--- src/rtl/ball_motion_ctrl.sv ---
// Frame-rate motion sequencer for the bouncing ball: owns position, direction and
// game state, steps the ball once per frame while running and reports wall bounces.
module ball_motion_ctrl #(
    parameter int p_H_VISIBLE    = 640,
    parameter int p_V_VISIBLE    = 480,
    parameter int p_BALL_SIZE    = 10,
    parameter int p_SERVE_FRAMES = 60
) (
    input  logic       i_Clk,
    input  logic       i_Reset,
    input  logic       i_VReset,
    input  logic       i_Start,
    input  logic       i_Pause,
    output logic [1:0] o_State,
    output logic [9:0] o_PosX,
    output logic [8:0] o_PosY,
    output logic       o_XDir,
    output logic       o_YDir,
    output logic       o_Step,
    output logic       o_Bounce,
    output logic       o_Corner,
    output logic [7:0] o_BounceCount
);
    localparam logic [9:0] MAXX = 10'(p_H_VISIBLE - p_BALL_SIZE + 1);
    localparam logic [8:0] MAXY = 9'(p_V_VISIBLE - p_BALL_SIZE + 1);
    localparam logic [9:0] CX   = 10'(p_H_VISIBLE / 2 - p_BALL_SIZE / 2 + 1);
    localparam logic [8:0] CY   = 9'(p_V_VISIBLE / 2 - p_BALL_SIZE / 2 + 1);
    localparam int         SCW  = $clog2(p_SERVE_FRAMES + 1);

    typedef enum logic [1:0] {
        S_IDLE  = 2'b00,
        S_SERVE = 2'b01,
        S_RUN   = 2'b10,
        S_PAUSE = 2'b11
    } state_t;

    state_t           r_State, w_State;
    logic [9:0]       r_PosX, w_PosX, w_XStep;
    logic [8:0]       r_PosY, w_PosY, w_YStep;
    logic             r_XDir, w_XDir, w_XFlip;
    logic             r_YDir, w_YDir, w_YFlip;
    logic             r_Step, w_Step;
    logic             r_Bounce, w_Bounce;
    logic             r_Corner, w_Corner;
    logic [7:0]       r_BounceCount, w_BounceCount;
    logic             r_SrvTgl, w_SrvTgl;
    logic [SCW-1:0]   r_SrvCnt, w_SrvCnt;

    // Candidate next position per axis; reflecting off a wall lands one pixel inside.
    always_comb begin
        w_XFlip = 1'b0;
        w_XStep = r_PosX;
        if (!r_XDir) begin
            if (r_PosX == MAXX) begin
                w_XFlip = 1'b1;
                w_XStep = MAXX - 10'd1;
            end else begin
                w_XStep = r_PosX + 10'd1;
            end
        end else begin
            if (r_PosX == 10'd1) begin
                w_XFlip = 1'b1;
                w_XStep = 10'd2;
            end else begin
                w_XStep = r_PosX - 10'd1;
            end
        end
    end

    always_comb begin
        w_YFlip = 1'b0;
        w_YStep = r_PosY;
        if (!r_YDir) begin
            if (r_PosY == MAXY) begin
                w_YFlip = 1'b1;
                w_YStep = MAXY - 9'd1;
            end else begin
                w_YStep = r_PosY + 9'd1;
            end
        end else begin
            if (r_PosY == 9'd1) begin
                w_YFlip = 1'b1;
                w_YStep = 9'd2;
            end else begin
                w_YStep = r_PosY - 9'd1;
            end
        end
    end

    always_comb begin
        w_State       = r_State;
        w_PosX        = r_PosX;
        w_PosY        = r_PosY;
        w_XDir        = r_XDir;
        w_YDir        = r_YDir;
        w_Step        = 1'b0;
        w_Bounce      = 1'b0;
        w_Corner      = 1'b0;
        w_BounceCount = r_BounceCount;
        w_SrvTgl      = r_SrvTgl;
        w_SrvCnt      = r_SrvCnt;
        // A serve request overrides everything; serve direction alternates each time.
        if (i_Start) begin
            w_State       = S_SERVE;
            w_PosX        = CX;
            w_PosY        = CY;
            w_XDir        = r_SrvTgl;
            w_YDir        = 1'b0;
            w_SrvTgl      = ~r_SrvTgl;
            w_SrvCnt      = '0;
            w_BounceCount = 8'd0;
        end else begin
            case (r_State)
                S_SERVE: begin
                    if (!i_Pause && i_VReset) begin
                        w_SrvCnt = r_SrvCnt + 1'b1;
                        if (w_SrvCnt == SCW'(p_SERVE_FRAMES))
                            w_State = S_RUN;
                    end
                end
                S_RUN: begin
                    if (i_Pause) begin
                        w_State = S_PAUSE;
                    end else if (i_VReset) begin
                        w_PosX   = w_XStep;
                        w_PosY   = w_YStep;
                        w_XDir   = r_XDir ^ w_XFlip;
                        w_YDir   = r_YDir ^ w_YFlip;
                        w_Step   = 1'b1;
                        w_Bounce = w_XFlip | w_YFlip;
                        w_Corner = w_XFlip & w_YFlip;
                        if (w_Bounce && r_BounceCount != 8'hFF)
                            w_BounceCount = r_BounceCount + 8'd1;
                    end
                end
                S_PAUSE: begin
                    if (!i_Pause)
                        w_State = S_RUN;
                end
                default: ;
            endcase
        end
    end

    always_ff @(posedge i_Clk or posedge i_Reset) begin
        if (i_Reset) begin
            r_State       <= S_IDLE;
            r_PosX        <= CX;
            r_PosY        <= CY;
            r_XDir        <= 1'b0;
            r_YDir        <= 1'b0;
            r_Step        <= 1'b0;
            r_Bounce      <= 1'b0;
            r_Corner      <= 1'b0;
            r_BounceCount <= 8'd0;
            r_SrvTgl      <= 1'b0;
            r_SrvCnt      <= '0;
        end else begin
            r_State       <= w_State;
            r_PosX        <= w_PosX;
            r_PosY        <= w_PosY;
            r_XDir        <= w_XDir;
            r_YDir        <= w_YDir;
            r_Step        <= w_Step;
            r_Bounce      <= w_Bounce;
            r_Corner      <= w_Corner;
            r_BounceCount <= w_BounceCount;
            r_SrvTgl      <= w_SrvTgl;
            r_SrvCnt      <= w_SrvCnt;
        end
    end

    assign o_State       = r_State;
    assign o_PosX        = r_PosX;
    assign o_PosY        = r_PosY;
    assign o_XDir        = r_XDir;
    assign o_YDir        = r_YDir;
    assign o_Step        = r_Step;
    assign o_Bounce      = r_Bounce;
    assign o_Corner      = r_Corner;
    assign o_BounceCount = r_BounceCount;
endmodule

--- config.mk ---
export PLATFORM = ihp-sg13g2
export DESIGN_NAME = ball_motion_ctrl
export DESIGN_NICKNAME = d
export VERILOG_FILES = /design/src/rtl/ball_motion_ctrl.sv
export SDC_FILE = /design/constraint.sdc
export NUM_CORES = 1
export LEC_CHECK = 0
export BUFFER_PORTS_ARGS = -buffer_cell sg13g2_buf_4
export CORE_MARGIN = 20
export CORE_UTILIZATION = 55
export CTS_CLUSTER_DIAMETER = 120
export DETAILED_ROUTE_END_ITERATION = 8
export GPL_ROUTABILITY_DRIVEN = 1
export HOLD_SLACK_MARGIN = 0.05
export PLACE_DENSITY = 0.76
export RECOVER_POWER = 50
export SYNTH_ARGS = -nofsm -noshare
export SYNTH_HDL_FRONTEND = slang
export SYNTH_SLANG_ARGS = --single-unit
--- constraint.sdc ---
create_clock -name i_Clk -period 1.8 [get_ports i_Clk]
set_input_delay 0 -clock i_Clk [delete_from_list [all_inputs] [get_ports i_Clk]]
set_output_delay 0 -clock i_Clk [all_outputs]
set_load 0.02 [all_outputs]
==> results.md, run 1 <==
* Outcome: finished clean
* Worst slew pin tran at about 0.3 ns
* Synth Area per Inst at about 15 µm²
* Die height at ~130 µm
* HP Class: input pin to flip-flop
* Vias in the first global route at between 2000 and 2500
* Largest cells by area after synthesis: dfrbpq_1 42%, nor2_1 5.5%, o21ai_1 4.2%
* Worst Path Arrival at 1.51 ns
* PwrDens at about 340 nW/µm²
* Drt wl/cell at 23.4 µm
* Dpl hpwl at between 6000 and 7000 µm
* Relative slew slack at 0.882
* Hold Path End: o_State[1]$_DFFE_PP0P_
* Hold Crit Start: i_VReset
* Cell Chain, Critical Path: inv_1, nor4_2, a22oi_1, buf_1, a21oi_2, mux2_1
* Hold path depth at 6
* Latest clock arrival within the worst-skew pair at ~0.22 ns
* GRT Util Overall at 0.0705
* LEAKAGE at 189 nW
* Fill cells at 425
* CP Class: flip-flop to flip-flop
* Synth warn at 1
* Initial antenna violation count at 0
* R2r setup slk at between 0.3 and 0.4 ns
* Fraction of layout instances using a drive strength above 1 at 0.101
* Int Power at ~1.5 mW
* Sw power at ~0.31 mW
* Setup Skew at ~0.0058 ns
* CP Launch Type: flip-flop
* Layout area overhead at 12.7%
* Worst Path Required at 1.90 ns
* Grt ovf at 0
* Antenna Nets Post-Route at 0
* Core region area at around 8100 µm²
* Slowest stage cell, crit path: nor4_2
* Number of I/O pins at 39
* Fin nets at roughly 380
* H-Tree Level Count at 3
* Top cell type's share of synthesized area at 0.423
* RSZ-0062 raised after global routing: false
* Largest net degree at the start of global routing at 9
* Synth Instances at 309
* Setup Buffers After CTS at 0
* Syn_nets at around 310
* Post-synth top area cell: dfrbpq_1
* Net Sw Frac at 0.170
* I/O Buffers at 38
* DRT iter0 DRCs at a little under 90
* Mapped cell area at ~4700 µm²
* Cell with the most instances after synthesis: dfrbpq_1
* Die Wd at between 100 and 150 µm
* Hold Violations, Final at 0
* Routability cong. at ~0.49
* Num CTS Buffers at 9
* Root buffer cell: buf_4
* Sequential power share at 0.700
* Initial core utilization at 0.589
* Clock Path Buffers at 2
* RR Startpoint: o_PosY[5]$_DFFE_PP1P_
* Reg2reg path depth at 6
* Register bit total from synthesis at 41
* Total power at 1.80 mW
* Critical path's largest stage delay at around 0.25 ns
* Worst-path clk slew at around 0.05 ns
* Detailed-route via count at around 2400
* Max-Cap Viols at 0
* Most common library cells after synthesis: 41 x dfrbpq_1, 36 x nor2_1, 22 x o21ai_1
* DRC Markers at 0
* Setup total negative slack at 0 ns
* CTS tree: built
* Clock network power share at 0.228
* CP endpoint kind: flip-flop
* First-pass GRT wire length at around 14000 µm
* Tapcells at 0
* Area of the multi-input gates at 2420 µm²
* Die Area at between 15000 and 20000 µm²
* Via density at roughly 6.3
* Crit path max fanout at 8
* Row count at 23
* Period utilisation layout at 0.783
* Reg area at 2010 µm²
* Reg-to-reg endpoint: o_BounceCount[5]$_DFFE_PP0P_
* DR pass1 iterations at 4
* Final setup viols at 0
* Fin crit period at around 1.4 ns
* Slew Limit Fails at 0
* Comb pwr share at 0.072
* Unique masters post-synth at 34
* VDD IR max at approximately 3.1 mV
* Fmax achieved at about 0.7 GHz
* Diodes inserted at 0
* Routed wire length at 8840 µm
* Clock sinks at approximately 40
* Ys flop type: dfrbpq_1
* Max-fanout violation count at 0
* Seq/Total Area, Yosys at 0.423
[what timing repair did]
action	4_1_cts	5_1_grt
hold buffers	2	0
hold endpoints to repair	3	0
gates resized for setup	0	0
[cell families after synthesis]
| family | share of synthesized area |
|---|---|
| simple gates | 0.296 |
| compound gates | 0.134 |
| flops | 0.423 |
| buf+inv | 0.0673 |
| xor+xnor | 0.0490 |
| mux | 0.0306 |
[layout by cell type, fill, tap and decap left out, types with 4 or more instances in the layout]
cell,instances
a21oi_1,19
nand3_1,12
buf_1,53
mux2_1,8
a21o_1,5
o21ai_1,22
nand4_1,7
xor2_1,7
nand2b_1,8
nor2_1,36
nor3_1,12
a22oi_1,5
and2_1,9
buf_4,24
a21oi_2,7
nand2_1,13
or2_1,6
nor2b_1,11
nor4_1,8
or3_1,4
inv_1,24
nand3b_1,8
xnor2_1,9
dfrbpq_1,41
[power by group through the flow]
stage,clock network (mW),registers [mW],logic [mW]
2_1_floorplan,0,1.28,0.0931
3_3_place_gp,0,1.28,0.127
3_5_place_dp,0,1.28,0.127
4_1_cts,0.426,1.26,0.131
5_1_grt,0.459,1.26,0.142
6_report,0.410,1.26,0.130
[flip-flops by register name (all words and copies together) (netlist names)]
| name | flops |
|---|---|
| o_Step | 1 |
| o_PosX | 10 |
| o_State | 2 |
| r_SrvCnt | 6 |
| o_XDir | 1 |
| o_PosY | 9 |
| r_SrvTgl | 1 |
| o_YDir | 1 |
| o_Corner | 1 |
| o_Bounce | 1 |
| o_BounceCount | 8 |
[stage by stage]
step	cells	worst slack, ns	util	hold WS (ns)	instance area, µm²
2_1_floorplan	309	0.589	-	0.150	4740
3_5_place_dp	360	0.390	0.659	0.234	5310
5_1_grt	378	0.280	0.664	0.151	5350
6_report	378	0.390	0.664	0.148	5350
3_3_place_gp	360	0.457	0.659	0.232	5310
4_1_cts	378	0.386	0.684	0.106	5510
[cell type report]
cell class,count,area share
sequential,41,0.376
multi-input combinational,232,0.452
timing repair buffer,72,0.123
clock inverter,7,0.00713
inverter,17,0.0173
clock buffer,9,0.0244
[metal layers]
| metal | wire, µm | GRT usage | part of all wire | up-vias |
|---|---|---|---|---|
| Metal3 | 4050 | 0.116 | 0.46 | 55 |
| Metal1 | - | - | - | 1240 |
| Metal2 | 4470 | 0.171 | 0.51 | 1088 |
| Metal5 | 18 | 0 | 0.0020 | - |
| Metal4 | 293 | 0.00161 | 0.033 | 2 |
[critical path, delay by kind of cell, from the launching register on]
family,cells,cell delay (ns)
and+or+nand+nor,1,0.25
AOI/OAI and AO/OA,2,0.30
muxes,1,0.18
DFF,1,0.23
buffers and inverters,2,0.33
[worst max-delay path by stage]
stage	start	end	slack (ns)	cells after the start
after global placement	o_PosY[5]$_DFFE_PP1P_	o_BounceCount[1]$_DFFE_PP0P_	0.46	6
after detailed placement	o_PosY[5]$_DFFE_PP1P_	o_BounceCount[5]$_DFFE_PP0P_	0.39	6
final	o_PosY[5]$_DFFE_PP1P_	o_BounceCount[5]$_DFFE_PP0P_	0.39	6
after global routing	o_PosY[1]$_DFFE_PP0P_	o_BounceCount[5]$_DFFE_PP0P_	0.28	7
after floorplan	o_PosX[1]$_DFFE_PP0P_	o_BounceCount[5]$_DFFE_PP0P_	0.59	8
after CTS	o_PosY[5]$_DFFE_PP1P_	o_BounceCount[5]$_DFFE_PP0P_	0.39	6
Note: power is estimated with default switching activity, not from simulation.
==> run 2: changes to the inputs <==
--- a/config.mk
+++ b/config.mk
@@ -5,6 +5,7 @@
 export SDC_FILE = /design/constraint.sdc
 export NUM_CORES = 1
 export LEC_CHECK = 0
+export ABC_AREA = 1
 export BUFFER_PORTS_ARGS = -buffer_cell sg13g2_buf_4
 export CORE_MARGIN = 20
 export CORE_UTILIZATION = 55
@@ -12,7 +13,7 @@
 export DETAILED_ROUTE_END_ITERATION = 8
 export GPL_ROUTABILITY_DRIVEN = 1
 export HOLD_SLACK_MARGIN = 0.05
-export PLACE_DENSITY = 0.76
+export PLACE_DENSITY = 0.77
 export RECOVER_POWER = 50
 export SYNTH_ARGS = -nofsm -noshare
 export SYNTH_HDL_FRONTEND = slang
==> constraint.sdc (replaced) <==
create_clock -name i_Clk -period 1.5 [get_ports i_Clk]
set_input_delay 0 -clock i_Clk [delete_from_list [all_inputs] [get_ports i_Clk]]
set_output_delay 0 -clock i_Clk [all_outputs]
set_load 0.02 [all_outputs]
==> run 2 against run 1 <==
Net effect: clock power up 20%; first-iteration DRC count grew 30%; final area fell by 4.4%; utilization increased by 2.4 points; clock skew about the same; global-route usage is 0.21 points higher; largest cell class unchanged.
==> results.md, run 2 <==
* Largest cells by area after synthesis: dfrbpq_1 46%, nand2_1 9.4%, nor2_1 5.9% (was dfrbpq_1 42%, nor2_1 5.5%, o21ai_1 4.2%)
* DRT iter0 DRCs at 114 (was 88)
* DR pass1 iterations at 4 (unchanged)
* Initial core utilization at 0.593 (was 0.589)
* Routed wire length at 8110 µm (was 8840 µm)
* Die Area at 16800 µm² (was 17700 µm²)
* Core region area at 7420 µm² (was 8050 µm²)
* Max-fanout violation count at 0 (unchanged)
* Hold slack at 0.136 ns (was 0.148 ns)
* Placement Cell Area at 5030 µm² (was 5310 µm²)
* Clock sinks at 41 (unchanged)
* Register bit total from synthesis at 41 (unchanged)
* Critical Path Source: o_PosY[4]$_DFFE_PP0P_ (was o_PosY[5]$_DFFE_PP1P_)
* CTS resizes at 0 (unchanged)
* Final Cell Area at 5110 µm² (was 5350 µm²)
* Fraction of layout instances using a drive strength above 1 at 0.125 (was 0.101)
* Commonest non-fill, non-tap cell in the layout: nand2_1 (was buf_1)
* PwrDens at 450 nW/µm² (was 337 nW/µm²)
* Diodes inserted at 0 (unchanged)
* HP Class: input pin to flip-flop (unchanged)
* Setup Buffers After CTS at 0 (unchanged)
* Cell Chain, Critical Path: inv_1, nand3_1, nor2_1, nand2_1, nand2_1, nand2_2, nand2_2, nand2_2, nand2_2, nand2_1, nand2_1 (was inv_1, nor4_2, a22oi_1, buf_1, a21oi_2, mux2_1)
* Largest net degree at the start of global routing at 9 (unchanged)
* CP endpoint kind: flip-flop (unchanged)
* CP Class: flip-flop to flip-flop (unchanged)
* RSZ-0062 raised after global routing: false (unchanged)
* Setup Skew at 0.00624 ns (was 0.00575 ns)
* Post-synth top area cell: dfrbpq_1 (unchanged)
* Latest clock arrival within the worst-skew pair at 0.22 ns (about the same)
* Worst slew pin tran at 0.225 ns (was 0.295 ns)
* Largest register FFs at 10 (unchanged)
* Layout area overhead at 15.9% (was 12.7%)
* First-pass GRT wire length at 13600 µm (was 14300 µm)
* Root buffer cell: buf_4 (unchanged)
* Hold Crit Start: i_VReset (unchanged)
* Synth warn at 1 (unchanged)
* Cell with the most instances after synthesis: nand2_1 (was dfrbpq_1)
* Slowest stage cell, crit path: dfrbpq_1 (was nor4_2)
* Ys flop type: dfrbpq_1 (unchanged)
* Worst-path clk slew at 0.04 ns (was 0.05 ns)
* CTS tree: built (unchanged)
* Dpl hpwl at 6340 µm (was 6870 µm)
* R2r setup slk at 0.21 ns (was 0.39 ns)
* Top cell type's share of synthesized area at 0.456 (was 0.423)
* Vias in the first global route at 2307 (was 2376)
* Relative slew slack at 0.910 (was 0.882)
* Crit path max fanout at 8 (unchanged)
* Setup total negative slack at 0 ns (unchanged)
* Num CTS Buffers at 9 (unchanged)
* Fin crit period at 1.29 ns (was 1.41 ns)
* Worst Path Required at 1.61 ns (was 1.90 ns)
* LEAKAGE at 164 nW (was 189 nW)
* I/O Buffers at 38 (unchanged)
* Synth Area per Inst at 13.5 µm² (was 15.4 µm²)
* Fin nets at 393 (was 378)
* Detailed-route via count at 2298 (was 2385)
* RR Startpoint: o_PosY[4]$_DFFE_PP0P_ (was o_PosY[5]$_DFFE_PP1P_)
* Slew Limit Fails at 0 (unchanged)
* Antenna Nets Post-Route at 0 (unchanged)
* Grt ovf at 0 (unchanged)
* Die Wd at 129 µm (was 133 µm)
* Critical path's largest stage delay at 0.24 ns (was 0.25 ns)
* H-Tree Level Count at 3 (unchanged)
* Most common library cells after synthesis: 57 x nand2_1, 41 x dfrbpq_1, 38 x inv_1 (was 41 x dfrbpq_1, 36 x nor2_1, 22 x o21ai_1)
* Row count at 22 (was 23)
* Number of I/O pins at 39 (unchanged)
* Final Core Density at 0.688 (was 0.664)
* Clock Path Buffers at 2 (unchanged)
* Die height at 129 µm (was 133 µm)
* Drt wl/cell at 20.6 µm (was 23.4 µm)
* Tapcells at 0 (unchanged)
* Max-Cap Viols at 0 (unchanged)
* Syn_nets at 332 (was 314)
* Fmax achieved at 0.774 GHz (was 0.709 GHz)
* Post-CTS Hold Fix Bufs at 2 (unchanged)
* GRT Util Overall at 0.0726 (was 0.0705)
* Hold Violations, Final at 0 (unchanged)
* Initial antenna violation count at 0 (unchanged)
* Seq/Total Area, Yosys at 0.456 (was 0.423)
* Mapped cell area at 4410 µm² (was 4740 µm²)
* Final setup viols at 0 (unchanged)
* Period utilisation layout at 0.861 (was 0.783)
* Synth Instances at 327 (was 309)
* Outcome: finished clean (unchanged)
* CP Launch Type: flip-flop (unchanged)
* Unique masters post-synth at 27 (was 34)
* Worst Path Arrival at 1.40 ns (was 1.51 ns)
* VDD IR max at 5.01 mV (was 3.10 mV)
* Total power at 2.30 mW (was 1.80 mW)
* DRC Markers at 0 (unchanged)
* Routability cong. at 0.493 (was 0.491)
* Commonest cells after routing, fill and taps aside: 57 x nand2_1, 46 x inv_1, 41 x dfrbpq_1, 36 x nor2_1, 32 x buf_1 (was 53 x buf_1, 41 x dfrbpq_1, 36 x nor2_1, 24 x inv_1, 24 x buf_4)
* Via density at 5.85 (was 6.31)
run 2: changes by cell type in the layout (fill, tap and decap cells not counted), sizes merged, moves of 6 or more:
cell    change
nor4       -10
nand2      +53
and2        -7
or2         -6
nand3      +16
xor2        -6
mux2        -8
nor3        +8
inv        +24
buf        -16
nand3b      -7
run 2: worst max-delay path, delay by kind of cell (launching register included):
kind | cells | cell delay [ns]
AND/OR/NAND/NOR | 10 | 0.83
flip-flops | 1 | 0.24
buffers and inverters | 1 | 0.10
run 2: per-stage QoR:
stage | std cells | setup slack (ns)
after CTS | 393 | 0.229
after floorplan | 327 | 0.381
after global placement | 375 | 0.273
after detailed placement | 375 | 0.244
after global routing | 393 | 0.0917
final | 393 | 0.208
run 2: cell type report:
cell class / count / area [µm²]
inverter: 41 / 227
timing repair buffer: 56 / 584
sequential: 41 / 2010
clock inverter: 7 / 38.1
clock buffer: 9 / 131
fill: 388 / 2320
multi-input combinational: 239 / 2120
run 2: per-layer routing:
layer,up-vias,wire (µm),global-route usage
Metal2,1008,4280,0.190
Metal1,1237,-,-
Metal5,-,18,0
Metal3,50,3520,0.110
Metal4,3,294,0
run 2: power breakdown:
group	internal, mW	switching [mW]
Combinational	0.0976	0.154
Clock	0.235	0.258
Sequential	1.53	0.0291
run 2: logic make-up (layout without fill, tap and decap cells):
| group | Yosys count | count (layout) | share of synthesized area |
|---|---|---|---|
| buffers and inverters | 47 | 113 | 0.0630 |
| flip-flops | 41 | 41 | 0.456 |
| XOR/XNOR | 6 | 6 | 0.0198 |
| AND/OR/NAND/NOR | 184 | 184 | 0.358 |
| AO/OA/AOI/OAI | 49 | 49 | 0.103 |
run 2: path summary, 6_finish.rpt:
kind,endpoint,depth (start not counted)
worst min register to register,r_SrvCnt[5]$_DFFE_PP0P_,2
worst max-delay path,o_BounceCount[3]$_DFFE_PP0P_,11
worst max register to register,o_BounceCount[3]$_DFFE_PP0P_,11
max in group asynchronous,o_PosX[1]$_DFFE_PP0P_,4
min in group asynchronous,o_PosY[6]$_DFFE_PP1P_,2
worst min-delay path,o_State[1]$_DFFE_PP0P_,4
==> run 3: changes to the inputs <==
--- a/config.mk
+++ b/config.mk
@@ -6,14 +6,14 @@
 export NUM_CORES = 1
 export LEC_CHECK = 0
 export ABC_AREA = 1
-export BUFFER_PORTS_ARGS = -buffer_cell sg13g2_buf_4
 export CORE_MARGIN = 20
 export CORE_UTILIZATION = 55
 export CTS_CLUSTER_DIAMETER = 120
 export DETAILED_ROUTE_END_ITERATION = 8
+export DONT_BUFFER_PORTS = 1
 export GPL_ROUTABILITY_DRIVEN = 1
 export HOLD_SLACK_MARGIN = 0.05
-export PLACE_DENSITY = 0.77
+export PLACE_DENSITY = 0.71
 export RECOVER_POWER = 50
 export SYNTH_ARGS = -nofsm -noshare
 export SYNTH_HDL_FRONTEND = slang
==> run 3 against run 2 <==
Net effect: worst hold slack lost 0.070 ns; non-clock buffer count shrank 24; first-iteration DRC count increased by 27%; critical path depth is 4 lower; combinational power fell by 12%; clock-buffer cell count unchanged; die area unchanged; critical endpoint is now o_State[1]$_DFFE_PP0P_; largest cell class unchanged; cell count down 6.1%; clock power rose by 4%; flip-flop and latch count is the same.
==> results.md, run 3 (synthesis results as in run 2) <==
* Outcome: finished clean (unchanged)
* Fin crit period at 1.36 ns (was 1.29 ns)
* Largest register FFs at 10 (unchanged)
* Hold Path End: r_SrvCnt[0]$_DFFE_PP0P_ (was o_State[1]$_DFFE_PP0P_)
* WP buf/inv at 2 (was 1)
* Reg area at 2010 µm² (unchanged)
* Max-Cap Viols at 0 (unchanged)
* Fin nets at 369 (was 393)
* Diodes inserted at 0 (unchanged)
* Tapcells at 0 (unchanged)
* Cell Chain, Critical Path: inv_1, nand2_1, nor4_1, a21o_1, o21ai_1, a21oi_1, dlygate4sd3_1 (was inv_1, nand3_1, nor2_1, nand2_1, nand2_1, nand2_2, nand2_2, nand2_2, nand2_2, nand2_1, nand2_1)
* Routed wire length at 8270 µm (was 8110 µm)
* RR Startpoint: o_State[1]$_DFFE_PP0P_ (was o_PosY[4]$_DFFE_PP0P_)
* H-Tree Level Count at 3 (unchanged)
* Fraction of layout instances using a drive strength above 1 at 0.0813 (was 0.125)
* Relative slew slack at 0.910 (about the same)
* Worst-path clk slew at 0.05 ns (was 0.04 ns)
* Latest clock arrival within the worst-skew pair at 0.23 ns (was 0.22 ns)
* DR pass1 iterations at 4 (unchanged)
* First-pass GRT wire length at 13500 µm (was 13600 µm)
* DRC Markers at 0 (unchanged)
* Final Core Density at 0.646 (was 0.688)
* PwrDens at 476 nW/µm² (was 450 nW/µm²)
* HP Class: input pin to flip-flop (unchanged)
* Worst slew pin tran at 0.227 ns (was 0.225 ns)
* Hold Violations, Final at 0 (unchanged)
* Root buffer cell: buf_4 (unchanged)
* RSZ-0062 raised after global routing: false (unchanged)
* Slew Limit Fails at 0 (unchanged)
* Clock sinks at 41 (unchanged)
* Hold Crit Start: i_VReset (unchanged)
* Detailed-route via count at 2202 (was 2298)
* LEAKAGE at 179 nW (was 164 nW)
* CP Class: flip-flop to flip-flop (unchanged)
* Fill cells at 397 (was 388)
* Critical path's largest stage delay at 0.38 ns (was 0.24 ns)
* R2r setup slk at 0.14 ns (was 0.21 ns)
* Initial antenna violation count at 0 (unchanged)
* CP endpoint kind: flip-flop (unchanged)
* Core region area at 7420 µm² (unchanged)
* Worst Path Required at 1.61 ns (about the same)
* Hold path depth at 4 (unchanged)
* Antenna Nets Post-Route at 0 (unchanged)
* Vias in the first global route at 2217 (was 2307)
* Num CTS Buffers at 9 (unchanged)
* Via density at 5.97 (was 5.85)
* Die height at 129 µm (unchanged)
* Worst Path Arrival at 1.47 ns (was 1.40 ns)
* Setup Skew at 0.00867 ns (was 0.00624 ns)
* Commonest non-fill, non-tap cell in the layout: nand2_1 (unchanged)
* Grt ovf at 0 (unchanged)
* Reg-to-reg endpoint: o_State[1]$_DFFE_PP0P_ (was o_BounceCount[3]$_DFFE_PP0P_)
* Setup Buffers After CTS at 0 (unchanged)
* Die Wd at 129 µm (unchanged)
* Die Area at 16800 µm² (unchanged)
* Reg2reg path depth at 7 (was 11)
* VDD IR max at 23.4 mV (was 5.01 mV)
* Fmax achieved at 0.736 GHz (was 0.774 GHz)
* Final setup viols at 0 (unchanged)
* Drt wl/cell at 22.4 µm (was 20.6 µm)
* Layout area overhead at 8.94% (was 15.9%)
* Setup total negative slack at 0 ns (unchanged)
* Row count at 22 (unchanged)
* Clock Path Buffers at 2 (unchanged)
* Crit-path leading delay family: buffers and inverters (was simple AND/OR/NAND/NOR gates)
* Crit path max fanout at 4 (was 8)
* Max-fanout violation count at 0 (unchanged)
* Commonest cells after routing, fill and taps aside: 57 x nand2_1, 45 x inv_1, 41 x dfrbpq_1, 36 x nor2_1, 28 x nand3_1 (was 57 x nand2_1, 46 x inv_1, 41 x dfrbpq_1, 36 x nor2_1, 32 x buf_1)
* CTS tree: built (unchanged)
* Area of the multi-input gates at 2120 µm² (unchanged)
* Number of I/O pins at 39 (unchanged)
* I/O Buffers at 0 (was 38)
* DRT iter0 DRCs at 145 (was 114)
* Total power at 2.29 mW (was 2.30 mW)
* Period utilisation layout at 0.906 (was 0.861)
* Initial core utilization at 0.593 (unchanged)
* Slowest stage cell, crit path: dlygate4sd3_1 (was dfrbpq_1)
* Routability cong. at 0.492 (was 0.493)
* Dpl hpwl at 6290 µm (was 6340 µm)
* Largest net degree at the start of global routing at 22 (was 9)
* GRT Util Overall at 0.0727 (was 0.0726)
* CP Launch Type: flip-flop (unchanged)
-- run 3: cell types whose count changed in the layout (fill, tap and decap cells not counted) --
cell / previous run / this run
dlygate4sd2_1: 1 / 0
buf_1: 32 / 27
inv_1: 46 / 45
buf_2: 0 / 1
buf_4: 30 / 9
dlygate4sd3_1: 2 / 4
inv_4: 0 / 1
-- run 3: power by group --
| group | switching [mW] | internal (mW) |
|---|---|---|
| registers | 0.0287 | 1.52 |
| logic | 0.146 | 0.0752 |
| clock network | 0.277 | 0.235 |
| total | 0.452 | 1.83 |
-- run 3: metrics by stage --
stage / area, µm² / std cells / hold WS, ns / setup WS, ns
after floorplan: 4410 / 327 / 0.0922 / 0.381
after global placement: 4550 / 346 / 0.0655 / 0.264
after detailed placement: 4550 / 346 / 0.0682 / 0.225
after CTS: 4780 / 366 / 0.0575 / 0.143
after global routing: 4800 / 369 / 0.0515 / 0.0438
final: 4800 / 369 / 0.0660 / 0.141
-- run 3: timing repair --
action	4_1_cts	5_1_grt
endpoints found under the hold margin	34	0
resized for setup	0	0
hold buffers	4	0
-- run 3: worst max-delay path by stage --
stage / end / slack, ns / startpoint / cells past startpoint
2_1_floorplan: o_BounceCount[3]$_DFFE_PP0P_ / 0.38 / o_PosX[0]$_DFFE_PP0P_ / 10
3_3_place_gp: o_BounceCount[1]$_DFFE_PP0P_ / 0.26 / o_PosX[6]$_DFFE_PP0P_ / 11
3_5_place_dp: o_BounceCount[2]$_DFFE_PP0P_ / 0.23 / o_PosX[6]$_DFFE_PP0P_ / 11
4_1_cts: o_State[1]$_DFFE_PP0P_ / 0.14 / o_State[1]$_DFFE_PP0P_ / 7
5_1_grt: o_BounceCount[1]$_DFFE_PP0P_ / 0.04 / o_PosX[6]$_DFFE_PP0P_ / 11
6_report: o_State[1]$_DFFE_PP0P_ / 0.14 / o_State[1]$_DFFE_PP0P_ / 7
-- run 3: worst reg2reg max path, stage by stage (launching register included) --
cell and delay [ns]:
dfrbpq_1 0.25, inv_1 0.08, nand2_1 0.10, nor4_1 0.14
a21o_1 0.14, o21ai_1 0.07, a21oi_1 0.08, dlygate4sd3_1 0.38
-- run 3: cell type report --
cell class              instances  share of cell area
clock inverters                 7             0.00794
repair buffers                 32              0.0563
inverters                      41              0.0484
flip-flops and latches         41               0.419
clock buffers                   9              0.0272
multi-input cells             239               0.442
-- run 3: layer usage --
layer	global-route usage	vias up	wire length, µm
Metal1	-	1190	-
Metal2	0.188	966	4390
Metal3	0.110	46	3660
Metal4	0.00259	0	218
Metal5	0	-	0
